`config.mk`:
```
export PLATFORM = ihp-sg13g2
export DESIGN_NAME = bcd_mult_seq_flat
export DESIGN_NICKNAME = d
export VERILOG_FILES = /design/src/rtl/bcd_mult_seq_pkg.sv /design/src/rtl/bcd_mult_seq_if.sv /design/src/rtl/bcd_digit_add.sv /design/src/rtl/ej5.sv /design/src/rtl/bcd_mult_seq.sv /design/src/flat_wrapper.sv
export SDC_FILE = /design/constraint.sdc
export NUM_CORES = 1
export LEC_CHECK = 0
export BUFFER_PORTS_ARGS = -buffer_cell sg13g2_buf_2
export CAP_MARGIN = 30
export CORE_MARGIN = 24
export CORE_UTILIZATION = 45
export CTS_BUF_LIST = sg13g2_buf_4
export DETAILED_ROUTE_END_ITERATION = 10
export PLACE_DENSITY = 0.72
export SYNTH_ARGS = -nofsm -noshare
export SYNTH_HDL_FRONTEND = slang
export SYNTH_SLANG_ARGS = --single-unit
```
`constraint.sdc`:
```
create_clock -name clk -period 3.4 [get_ports clk]
set_clock_uncertainty 0.1 [all_clocks]
set_input_delay 0.17 -clock clk [delete_from_list [all_inputs] [get_ports clk]]
set_output_delay 0.17 -clock clk [all_outputs]
set_load 0.005 [all_outputs]
```
`src/rtl/bcd_mult_seq_pkg.sv`:
```
// Shared definitions for the sequential BCD multiplier.
//   BCD_W      width of one packed BCD digit
//   state_t    controller states (exposed on the debug port)
//   bcd_valid  true when a 4-bit digit is a legal BCD value (0..9)
package bcd_mult_seq_pkg;

    localparam int BCD_W = 4;

    // ST_CHK is the single cycle spent on a rejected operand set before the
    // completion pulse, so an error completes one clock after acceptance.
    typedef enum logic [1:0] {
        ST_IDLE = 2'd0,
        ST_MUL  = 2'd1,
        ST_DONE = 2'd2,
        ST_CHK  = 2'd3
    } state_t;

    function automatic logic bcd_valid(input logic [BCD_W-1:0] d);
        return d <= 4'd9;
    endfunction

endpackage

```
`src/rtl/bcd_mult_seq_if.sv`:
```
// Operand/result bus of the sequential BCD multiplier.
//   start      request, sampled only while the controller is idle
//   a, b       packed BCD multiplicand (NDIG digits) and multiplier digit
//   busy       high while digits are being multiplied
//   done       one-cycle completion pulse
//   err        valid with done, held until the next accepted start
//   p          packed BCD product (NDIG+1 digits), held until the next accepted start
//   dbg_state  current controller state
// Handshake: a request is accepted on the first rising edge at which start=1
// while the controller is idle; a/b are captured on that same edge. Exactly one
// done pulse follows each accepted request; requests made while busy or done
// are dropped, not queued.
interface bcd_mult_seq_if #(parameter int NDIG = 4);
    import bcd_mult_seq_pkg::*;

    logic                    start;
    logic [4*NDIG-1:0]       a;
    logic [3:0]              b;
    logic                    busy;
    logic                    done;
    logic                    err;
    logic [4*(NDIG+1)-1:0]   p;
    state_t                  dbg_state;

    modport master (output start, a, b,
                    input  busy, done, err, p, dbg_state);
    modport slave  (input  start, a, b,
                    output busy, done, err, p, dbg_state);

endinterface

```
`src/rtl/bcd_digit_add.sv`:
```
// Adds a BCD digit and an incoming carry digit, returning one BCD digit and a
// decimal carry bit.
//   po     BCD digit (0..9)
//   cin    carry digit (0..9)
//   digit  (po + cin) mod 10
//   cout   1 when po + cin >= 10
module bcd_digit_add (
    input  logic [3:0] po,
    input  logic [3:0] cin,
    output logic [3:0] digit,
    output logic       cout
);

    logic [4:0] s;

    always_comb begin
        s     = {1'b0, po} + {1'b0, cin};
        cout  = (s >= 5'd10);
        digit = cout ? 4'(s - 5'd10) : s[3:0];
    end

endmodule

```
`src/rtl/ej5.sv`:
```
// One-digit BCD multiplier: x1 * x2 -> two BCD digits {tens, ones}.
//   x1, x2  BCD digits (0..9)
//   y       {tens, ones} of the product (0..81)
module ej5 (
    input  logic [3:0] x1,
    input  logic [3:0] x2,
    output logic [7:0] y
);

    logic [7:0] prod;

    always_comb begin
        prod = x1 * x2;
        y    = {4'(prod / 8'd10), 4'(prod % 8'd10)};
    end

endmodule

```
`src/rtl/bcd_mult_seq.sv`:
```
// Multiplies an NDIG-digit packed-BCD number by one BCD digit, one multiplicand
// digit per clock through a single shared digit multiplier, rippling a BCD
// carry between digits.
//   clk  rising-edge clock
//   rst  asynchronous active-high reset
//   bus  operand/result bus (slave side): start, a, b in; busy, done, err, p,
//        dbg_state out
module bcd_mult_seq
    import bcd_mult_seq_pkg::*;
#(
    parameter int NDIG = 4
) (
    input  logic                clk,
    input  logic                rst,
    bcd_mult_seq_if.slave       bus
);

    localparam int             IW   = $clog2(NDIG + 1);
    localparam logic [IW-1:0]  LAST = IW'(NDIG - 1);

    state_t                        state, next_state;
    logic [IW-1:0]                 idx;
    logic [NDIG-1:0][BCD_W-1:0]    a_r;
    logic [BCD_W-1:0]              b_r;
    logic [BCD_W-1:0]              carry;
    logic [NDIG:0][BCD_W-1:0]      p_r;
    logic                          busy_r, done_r, err_r;

    logic                          ops_valid;
    logic [7:0]                    dprod;
    logic [BCD_W-1:0]              sum_digit;
    logic                          sum_cout;
    logic [BCD_W-1:0]              carry_next;

    // Operand check on the live inputs; only meaningful on the accepting edge.
    always_comb begin
        ops_valid = bcd_valid(bus.b);
        for (int i = 0; i < NDIG; i++) begin
            if (!bcd_valid(bus.a[BCD_W*i +: BCD_W])) begin
                ops_valid = 1'b0;
            end
        end
    end

    ej5 u_mul (
        .x1 (a_r[idx]),
        .x2 (b_r),
        .y  (dprod)
    );

    bcd_digit_add u_add (
        .po    (dprod[3:0]),
        .cin   (carry),
        .digit (sum_digit),
        .cout  (sum_cout)
    );

    // Tens digit of x1*x2 is at most 8, plus one decimal carry: fits in 4 bits.
    assign carry_next = dprod[7:4] + {3'b000, sum_cout};

    always_comb begin
        next_state = state;
        case (state)
            ST_IDLE: if (bus.start) next_state = ops_valid ? ST_MUL : ST_CHK;
            ST_MUL:  if (idx == LAST) next_state = ST_DONE;
            ST_CHK:  next_state = ST_DONE;
            ST_DONE: next_state = ST_IDLE;
            default: next_state = ST_IDLE;
        endcase
    end

    // Status flags are registered from next_state so they line up with state.
    always_ff @(posedge clk or posedge rst) begin
        if (rst) begin
            state  <= ST_IDLE;
            busy_r <= 1'b0;
            done_r <= 1'b0;
        end else begin
            state  <= next_state;
            busy_r <= (next_state == ST_MUL);
            done_r <= (next_state == ST_DONE);
        end
    end

    always_ff @(posedge clk or posedge rst) begin
        if (rst) begin
            idx   <= '0;
            carry <= '0;
            a_r   <= '0;
            b_r   <= '0;
            p_r   <= '0;
            err_r <= 1'b0;
        end else begin
            case (state)
                ST_IDLE: begin
                    if (bus.start) begin
                        a_r   <= bus.a;
                        b_r   <= bus.b;
                        idx   <= '0;
                        carry <= '0;
                        p_r   <= '0;
                        err_r <= !ops_valid;
                    end
                end
                ST_MUL: begin
                    p_r[idx] <= sum_digit;
                    carry    <= carry_next;
                    if (idx == LAST) begin
                        p_r[NDIG] <= carry_next;
                    end else begin
                        idx <= idx + 1'b1;
                    end
                end
                default: ;
            endcase
        end
    end

    assign bus.busy      = busy_r;
    assign bus.done      = done_r;
    assign bus.err       = err_r;
    assign bus.p         = p_r;
    assign bus.dbg_state = state;

endmodule

```
`src/flat_wrapper.sv`:
```
// flat-port wrapper written by rule: the top's interface ports become plain ports
module bcd_mult_seq_flat import bcd_mult_seq_pkg::*;
#(
    parameter int NDIG = 4
)
  (clk, rst, bus_start, bus_a, bus_b, bus_busy, bus_done, bus_err, bus_p, bus_dbg_state);
  bcd_mult_seq_if #(.NDIG(NDIG)) bus_i ();
  input  logic clk;
  input  logic rst;
  input wire logic [$bits(bus_i.start)-1:0] bus_start;
  input wire logic [$bits(bus_i.a)-1:0] bus_a;
  input wire logic [$bits(bus_i.b)-1:0] bus_b;
  output wire logic [$bits(bus_i.busy)-1:0] bus_busy;
  output wire logic [$bits(bus_i.done)-1:0] bus_done;
  output wire logic [$bits(bus_i.err)-1:0] bus_err;
  output wire logic [$bits(bus_i.p)-1:0] bus_p;
  output wire logic [$bits(bus_i.dbg_state)-1:0] bus_dbg_state;
  assign bus_i.start = bus_start;
  assign bus_i.a = bus_a;
  assign bus_i.b = bus_b;
  assign bus_busy = bus_i.busy;
  assign bus_done = bus_i.done;
  assign bus_err = bus_i.err;
  assign bus_p = bus_i.p;
  assign bus_dbg_state = bus_i.dbg_state;
  bcd_mult_seq #(.NDIG(NDIG)) u_core (.clk(clk), .rst(rst), .bus(bus_i));
endmodule
```
==> impl_metrics.tcl, run 1 <==
set metrics [dict create \
    clkTransAtPathRegs_ns 0.05 \
    hp-class "primary input to flip-flop" \
    yosysSeqAreaShare_pct 30.50 \
    violations "setup timing" \
    clockBufferDepth 2 \
    start_kind "flip-flop" \
    path_common_cell "buf_1" \
    slowest_delay_ns 0.26 \
    slew_headroom_pct 79.54 \
    routed-wl-metal3_mm 8.105 \
    route.metal4.wl_mm 1.549 \
    tritoncts "built" \
    synth_top_area_share_pct 30.50 \
    ys_seq_elements 52 \
    via_count 5613 \
    drc 0 \
    fillCellCount 994 \
    detail_route.first_pass.iterations 5 \
    postLayoutCellArea_um2 10790 \
    core.rowCount 35 \
    place_area_um2 9901 \
    gp_congestion 0.4894 \
    syn_area_um2 8353 \
    start_util_pct 46.48 \
    hold_buffers 0 \
    critPathKind "flip-flop to flip-flop" \
    synthTopCellsByCount "nand2_1 (66), dfrbpq_1 (52), o21ai_1 (51), mux2_1 (41), nor2_1 (39)" \
    timing.hold.ws_ns 0.01615 \
    multiInputGateArea_um2 5385 \
    antenna_cells 0 \
    fin_ws_ns -0.3285 \
    pin_count 48 \
    worst-path-max-fanout 8 \
    wl_metal2_mm 11.04 \
    dieWidth_um 184.2 \
    maxSlewViolCount 0 \
    finalHoldViolations 0 \
    drt_iter0_drc 479 \
    end_kind "flip-flop" \
    yosys.area.top_type "dfrbpq_1" \
    ys.flop_type "dfrbpq_1" \
    worstMarginPinSlew_ns 0.5130 \
    fmax_mhz 268.2 \
    clockRootBuffer "buf_4" \
    grt_pass1_wl_mm 32.82 \
    fin_crit_ns 3.728 \
    timing.setup.tns_ns -5.811 \
    ant_nets 0 \
    required_ns 3.42 \
    overflow 0 \
    grt_antenna_before_repair 0 \
    layout.nets 905 \
    yosysMostFrequentCell "nand2_1" \
    syn_nets 623 \
    timing.critical_path.slowest_stage_cell "dfrbpq_2" \
    synth.avg_cell_area_um2 13.92 \
    final_cells 887 \
    finalCritPeriodShare_pct 109.7 \
    rsz0062_at_grt "true" \
    status "complete, but fails checks" \
    min_from "bus_b[2]" \
    hpwl_mm 15.75 \
    h-tree-depth 3 \
    die_y_um 184.2 \
    via_per_inst 6.328 \
    drive_gt1_share_pct 15.11 \
    area_delta_synth_final_pct 29.13 \
    coreArea_um2 17970 \
    ys_types 33 \
    critical_path_arrival_ns 3.74 \
    placed_cells 807 \
    taps 0 \
    numCtsBuffers 9 \
    max_cap_violations 0 \
    syn_inst 600 \
    netlist_top_cells_area "dfrbpq_1 (30%), mux2_1 (8.9%), nand2_1 (5.7%)" \
    grt_usage_pct 8.030 \
    setup_violations 20 \
    ys_warn_count 1 \
    cts.sink_count 52 \
    drv_fanout 0 \
    wirelength_mm 20.70 \
    routedWlPerCell_um 23.34 \
    r2r-start "u_core.idx[0]" \
    port_buffers 47 \
    floorplan.die_area_um2 33950 \
    crit_start "u_core.idx[0]" \
    grt_pass1_vias 5364 \
    grt_max_degree 9 \
    clk_latency_ns 0.24 \
    regArea_um2 2549 \
]
## flip-flops by register name, indices dropped and copies added, names as in the netlist
register	count
u_core.idx	3
u_core.bus.err	1
u_core.bus.p	20
u_core.bus.dbg_state	2
u_core.bus.busy	1
u_core.b_r	4
u_core.a_r	16
u_core.carry	4
u_core.bus.done	1
## worst max-delay path: cells and delay by family (launching register included)
kind | cells | cell delay, ns
buffers and inverters | 10 | 1.04
XOR/XNOR | 2 | 0.30
flip-flops | 1 | 0.26
multiplexers | 2 | 0.37
AND/OR/NAND/NOR | 5 | 0.48
AO/OA/AOI/OAI | 8 | 1.06
## placed cells by master (no fill, tap or decap), drive strengths merged, types with 16 or more instances in the layout
cell	Yosys	final
a21o	27	27
a21oi	36	36
a221oi	16	16
a22oi	17	17
and2	29	29
buf	51	331
dfrbpq	52	52
inv	14	21
mux2	42	42
nand2	68	68
nand3	34	34
nor2	39	39
o21ai	51	51
xnor2	21	21
## logic make-up (layout without fill, tap and decap cells)
logic type      count (synthesis)  count (layout)  share of synthesized area (%)
simple gates                  258             258                          27.48
compound gates                147             147                          18.67
buf+inv                        65             352                          6.821
flops                          52              52                          30.50
mux                            46              46                          10.97
xor+xnor                       32              32                          5.561
## metal layers
layer,part of all wire (%),vias up,track usage (%)
Metal3,39,306,10.93
Metal4,7.5,2,0.2392
Metal5,0.029,-,0
Metal1,-,2748,-
Metal2,53,2557,22.30
## timing repair
action / 4_1_cts / 5_1_grt
setup endpoints to repair: 20 / 20
setup buffers: 50 / 14
pin swaps: 56 / 28
gates resized for setup: 41 / 12
## final cells by class
| cell class | instances | share of cell area [%] |
|---|---|---|
| multi-input combinational | 483 | 49.92 |
| timing repair buffer | 322 | 24.15 |
| clock inverter | 7 | 0.3532 |
| inverter | 14 | 0.7233 |
| sequential | 52 | 23.63 |
| clock buffer | 9 | 1.211 |
## worst paths after layout
check | to | slack (ns) | cells after the start
min in group asynchronous | u_core.a_r[8] | 0.14 | 2
max | u_core.carry[0] | -0.33 | 27
min reg2reg | u_core.bus.p[12] | 0.20 | 2
min | u_core.b_r[2] | 0.02 | 3
max in group asynchronous | u_core.a_r[9] | 2.37 | 5
max reg2reg | u_core.carry[0] | -0.33 | 27
## per-stage QoR
step,utilization (%),setup slack [ns]
2_1_floorplan,-,0.006453
3_3_place_gp,55.09,-0.2757
3_5_place_dp,55.09,-0.3681
4_1_cts,59.17,-0.1073
5_1_grt,60.02,-0.5269
6_report,60.02,-0.3285
Power of run 1 is not shown: default switching activity piles up to over one toggle a cycle in this logic, so the estimate is an artifact.
==> run 2, diff against run 1 <==
--- a/config.mk
+++ b/config.mk
@@ -9,7 +9,7 @@
 export CAP_MARGIN = 30
 export CORE_MARGIN = 24
 export CORE_UTILIZATION = 45
-export CTS_BUF_LIST = sg13g2_buf_4
+export CTS_BUF_LIST = sg13g2_buf_8
 export DETAILED_ROUTE_END_ITERATION = 10
 export PLACE_DENSITY = 0.72
 export SYNTH_ARGS = -nofsm -noshare
==> impl_metrics.tcl, run 2 (synthesis gave the netlist of run 1 again) <==
set metrics [dict create \
    status "complete, but fails checks" \
    violations "setup timing" \
    cts.sink_count 52 \
    overflow 0 \
    drt_iter0_drc 448 \
    critPathKind "flip-flop to flip-flop" \
    grt_max_degree 9 \
    hp-class "primary input to flip-flop" \
    area_delta_synth_final_pct 31.15 \
    detail_route.first_pass.iterations 5 \
    via_count 5685 \
    ant_nets 0 \
    timing.critical_path.slowest_stage_cell "mux4_1" \
    slew_headroom_pct 79.15 \
    setup_violations 20 \
    hpwl_mm 15.75 \
    critical_path_arrival_ns 3.60 \
    maxSlewViolCount 0 \
    finalHoldViolations 0 \
    clkTransAtPathRegs_ns 0.03 \
    worstMarginPinSlew_ns 0.5227 \
    taps 0 \
    slowest_delay_ns 0.26 \
    grt_antenna_before_repair 0 \
    port_buffers 47 \
    dieWidth_um 184.2 \
    antenna_cells 0 \
    end_kind "flip-flop" \
    pre_cts_ws_ns -0.3681 \
    drive_gt1_share_pct 16.16 \
    fmax_mhz 272.9 \
    worst-path-max-fanout 8 \
    via_per_inst 6.338 \
    wirelength_mm 21.07 \
    max_cap_violations 0 \
    mostFrequentLayoutCells "buf_1 (241), buf_2 (83), nand2_1 (61), o21ai_1 (51), dfrbpq_1 (50)" \
    fin_crit_ns 3.664 \
    clockBufferDepth 2 \
    critPathBufInv 9 \
    grt_pass1_vias 5438 \
    layout.nets 915 \
    start_util_pct 46.48 \
    pin_count 48 \
    drv_fanout 0 \
    grt_pass1_wl_mm 33.60 \
    fin_ws_ns -0.2640 \
    required_ns 3.34 \
    largest_reg_flops 20 \
    core.rowCount 35 \
    hold_buffers 0 \
    grt_usage_pct 8.231 \
    routedWlPerCell_um 23.49 \
    cp_top_family "compound AO/OA/AOI/OAI gates" \
    clk_latency_ns 0.17 \
    timing.hold.ws_ns 0.07867 \
    rsz0062_at_grt "true" \
    start_kind "flip-flop" \
    die_y_um 184.2 \
    coreArea_um2 17970 \
    h-tree-depth 3 \
    clockRootBuffer "buf_8" \
    tritoncts "built" \
    numCtsBuffers 9 \
    final_common_cell "buf_1" \
    finalCritPeriodShare_pct 107.8 \
    floorplan.die_area_um2 33950 \
    drc 0 \
    gp_congestion 0.4894 \
]
[run 2: cell types whose count changed in the layout (fill, tap and decap cells not counted), sizes merged]
cell,delta
buf,+10
[run 2: worst register-to-register path, stage delays in order, from the launching register on]
cell and delay [ns]:
dfrbpq_2 0.24, buf_8 0.10, mux4_1 0.26, buf_1 0.09, a21o_1 0.10, a22oi_1 0.08
or3_1 0.20, buf_2 0.11, a221oi_1 0.15, nand4_1 0.16, and2_2 0.15, buf_2 0.08
and3_2 0.10, buf_2 0.09, nand3_1 0.04, a21o_1 0.13, buf_1 0.08, nand4_1 0.16
nand2b_2 0.17, buf_1 0.09, a21oi_1 0.08, a21o_1 0.12, o21ai_1 0.08, buf_1 0.08
a221oi_1 0.20, buf_2 0.14, nand2_2 0.05, o21ai_1 0.09
[run 2: per-stage QoR]
step / util [%] / TNS [ns] / cells / instance area, um2
6_report: 60.96 / -4.615 / 897 / 10960
5_1_grt: 60.96 / -8.687 / 897 / 10960
4_1_cts: 59.97 / -1.537 / 880 / 10780
3_5_place_dp: 55.09 / -5.459 / 807 / 9901
3_3_place_gp: 55.09 / -3.820 / 807 / 9901
2_1_floorplan: - / 0 / 600 / 8372
[run 2: metal layers]
| metal | wire [um] | track usage (%) | vias up |
|---|---|---|---|
| Metal3 | 8056 | 11.11 | 304 |
| Metal5 | 60 | 0 | - |
| Metal4 | 1648 | 0.3854 | 9 |
| Metal2 | 11300 | 22.85 | 2598 |
| Metal1 | - | - | 2774 |
[run 2: layout make-up]
cell class,instances,area [um2]
fillers,971,7016
multi-input cells,483,5423
repair buffers,332,2654
flip-flops and latches,52,2551
clock buffers,9,212.3
inverters,14,76.20
clock inverters,7,38.10
[run 2: path summary, 6_finish.rpt]
kind | start | end | slack [ns] | cells past startpoint
min in group asynchronous | rst | u_core.a_r[8] | 0.20 | 2
hold reg to reg | u_core.bus.p[12] | u_core.bus.p[12] | 0.19 | 2
setup reg to reg | u_core.idx[0] | u_core.bus.p[14] | -0.26 | 27
setup / recovery | u_core.idx[0] | u_core.bus.p[14] | -0.26 | 27
hold / removal | bus_b[2] | u_core.b_r[2] | 0.08 | 3
max in group asynchronous | rst | u_core.a_r[9] | 2.32 | 5
[run 2: timing repair]
| item | 4_1_cts | 5_1_grt |
|---|---|---|
| setup buffers | 57 | 17 |
| setup endpoints to repair | 20 | 20 |
| pin swaps | 53 | 26 |
| resized for setup | 45 | 18 |
Power of run 2 is left out for the same reason.
==> run 3, diff against run 2 <==
--- a/config.mk
+++ b/config.mk
@@ -7,7 +7,7 @@
 export LEC_CHECK = 0
 export BUFFER_PORTS_ARGS = -buffer_cell sg13g2_buf_2
 export CAP_MARGIN = 30
-export CORE_MARGIN = 24
+export CORE_MARGIN = 22
 export CORE_UTILIZATION = 45
 export CTS_BUF_LIST = sg13g2_buf_8
 export DETAILED_ROUTE_END_ITERATION = 10
==> impl_metrics.tcl, run 3 (synthesis gave the netlist of run 1 again) <==
set metrics [dict create \
    start_util_pct 46.48 \
    critical_path_arrival_ns 3.69 \
    max_cap_violations 0 \
    final_cells 902 \
    slowest_delay_ns 0.25 \
    grt_usage_pct 8.243 \
    grt_pass1_wl_mm 32.88 \
    hp-class "primary input to flip-flop" \
    layout.nets 923 \
    clk_latency_ns 0.17 \
    status "complete, but fails checks" \
    cts.sink_count 52 \
    gp_congestion 0.5008 \
    place_area_um2 9910 \
    via_per_inst 6.238 \
    worst-path-max-fanout 7 \
    clkTransAtPathRegs_ns 0.03 \
    ant_nets 0 \
    required_ns 3.36 \
    grt_max_degree 9 \
    port_buffers 47 \
    hpwl_mm 15.87 \
    setup_violations 20 \
    placed_cells 811 \
    wl_metal2_mm 11.42 \
    overflow 0 \
    finalCritPeriodShare_pct 109.9 \
    core.rowCount 35 \
    fin_crit_ns 3.735 \
    die_y_um 180.2 \
    drc 0 \
    area_delta_synth_final_pct 32.97 \
    maxSlewViolCount 0 \
    drv_fanout 0 \
    mostFrequentLayoutCells "buf_1 (237), buf_2 (91), nand2_1 (59), o21ai_1 (51), dfrbpq_1 (50)" \
    antenna_cells 0 \
    drive_gt1_share_pct 17.85 \
    detail_route.first_pass.iterations 5 \
    tritoncts "built" \
    clockRootBuffer "buf_8" \
    critPathBufInv 9 \
    timing.critical_path.slowest_stage_cell "mux4_1" \
    finalHoldViolations 0 \
    fmax_mhz 267.7 \
    slew_headroom_pct 79.63 \
    via_count 5627 \
    worstMarginPinSlew_ns 0.5108 \
    floorplan.die_area_um2 32490 \
    violations "setup timing" \
    rsz0062_at_grt "true" \
    fin_ws_ns -0.3352 \
    routed-wl-metal3_mm 7.991 \
    drt_iter0_drc 443 \
    dieWidth_um 180.2 \
    numCtsBuffers 9 \
    postLayoutCellArea_um2 11110 \
    h-tree-depth 3 \
    clockBufferDepth 2 \
    end_kind "flip-flop" \
    r2r_setup_slack_ns -0.34 \
    largest_reg_flops 20 \
    taps 0 \
    final_common_cell "buf_1" \
    coreArea_um2 17970 \
    grt_antenna_before_repair 0 \
    grt_pass1_vias 5307 \
    routedWlPerCell_um 23.49 \
    critPathKind "flip-flop to flip-flop" \
    cp_top_family "compound AO/OA/AOI/OAI gates" \
    wirelength_mm 21.19 \
    route.metal4.wl_mm 1.752 \
    pin_count 48 \
    start_kind "flip-flop" \
]
run 3: path summary, 6_finish.rpt:
path,start,end,depth (start not counted)
min reg2reg,u_core.bus.p[0],u_core.bus.p[0],2
max reg2reg,u_core.idx[0],u_core.bus.p[18],27
min in group asynchronous,rst,u_core.bus.p[5],2
max,u_core.idx[0],u_core.bus.p[18],27
max in group asynchronous,rst,u_core.a_r[11],5
min,bus_b[2],u_core.b_r[2],3
run 3: repair_timing:
action                                 4_1_cts  5_1_grt
pin swaps                                   55       62
hold buffers                                 0        0
setup endpoints to repair                   20       20
endpoints found under the hold margin        0        0
setup buffers                               45       42
gates resized for setup                     40       41
run 3: worst min-delay path, cell delays in order:
cell and delay [ns]:
buf_2 0.06, nand2_1 0.03, o21ai_1 0.04
run 3: area by class of cell:
cell class | instances | area [um2]
repair buffers | 340 | 2801
flip-flops and latches | 52 | 2551
multi-input cells | 483 | 5445
inverters | 14 | 76.20
clock inverters | 4 | 21.77
fillers | 957 | 6864
clock buffers | 9 | 212.3
run 3: metrics by stage:
| step | hold WS, ns | worst slack, ns | utilization (%) | setup TNS, ns |
|---|---|---|---|---|
| finish | 0.06963 | -0.3352 | 61.81 | -5.337 |
| global route | 0.06700 | -0.5609 | 61.81 | -9.757 |
| CTS | 0.05597 | -0.1381 | 59.28 | -1.831 |
| detailed placement | 0.1884 | -0.3256 | 55.14 | -5.367 |
| global placement | 0.1824 | -0.2351 | 55.14 | -2.977 |
| floorplan | 0.1656 | 0.006453 | - | 0 |
run 3: layer usage:
metal   up-vias  share of wire [%]  global-route usage (%)
Metal4        6                8.3                  0.4519
Metal1     2788                  -                       -
Metal5        -               0.12                       0
Metal2     2539                 54                   23.21
Metal3      294                 38                   10.86
Power of run 3 is left out for the same reason.
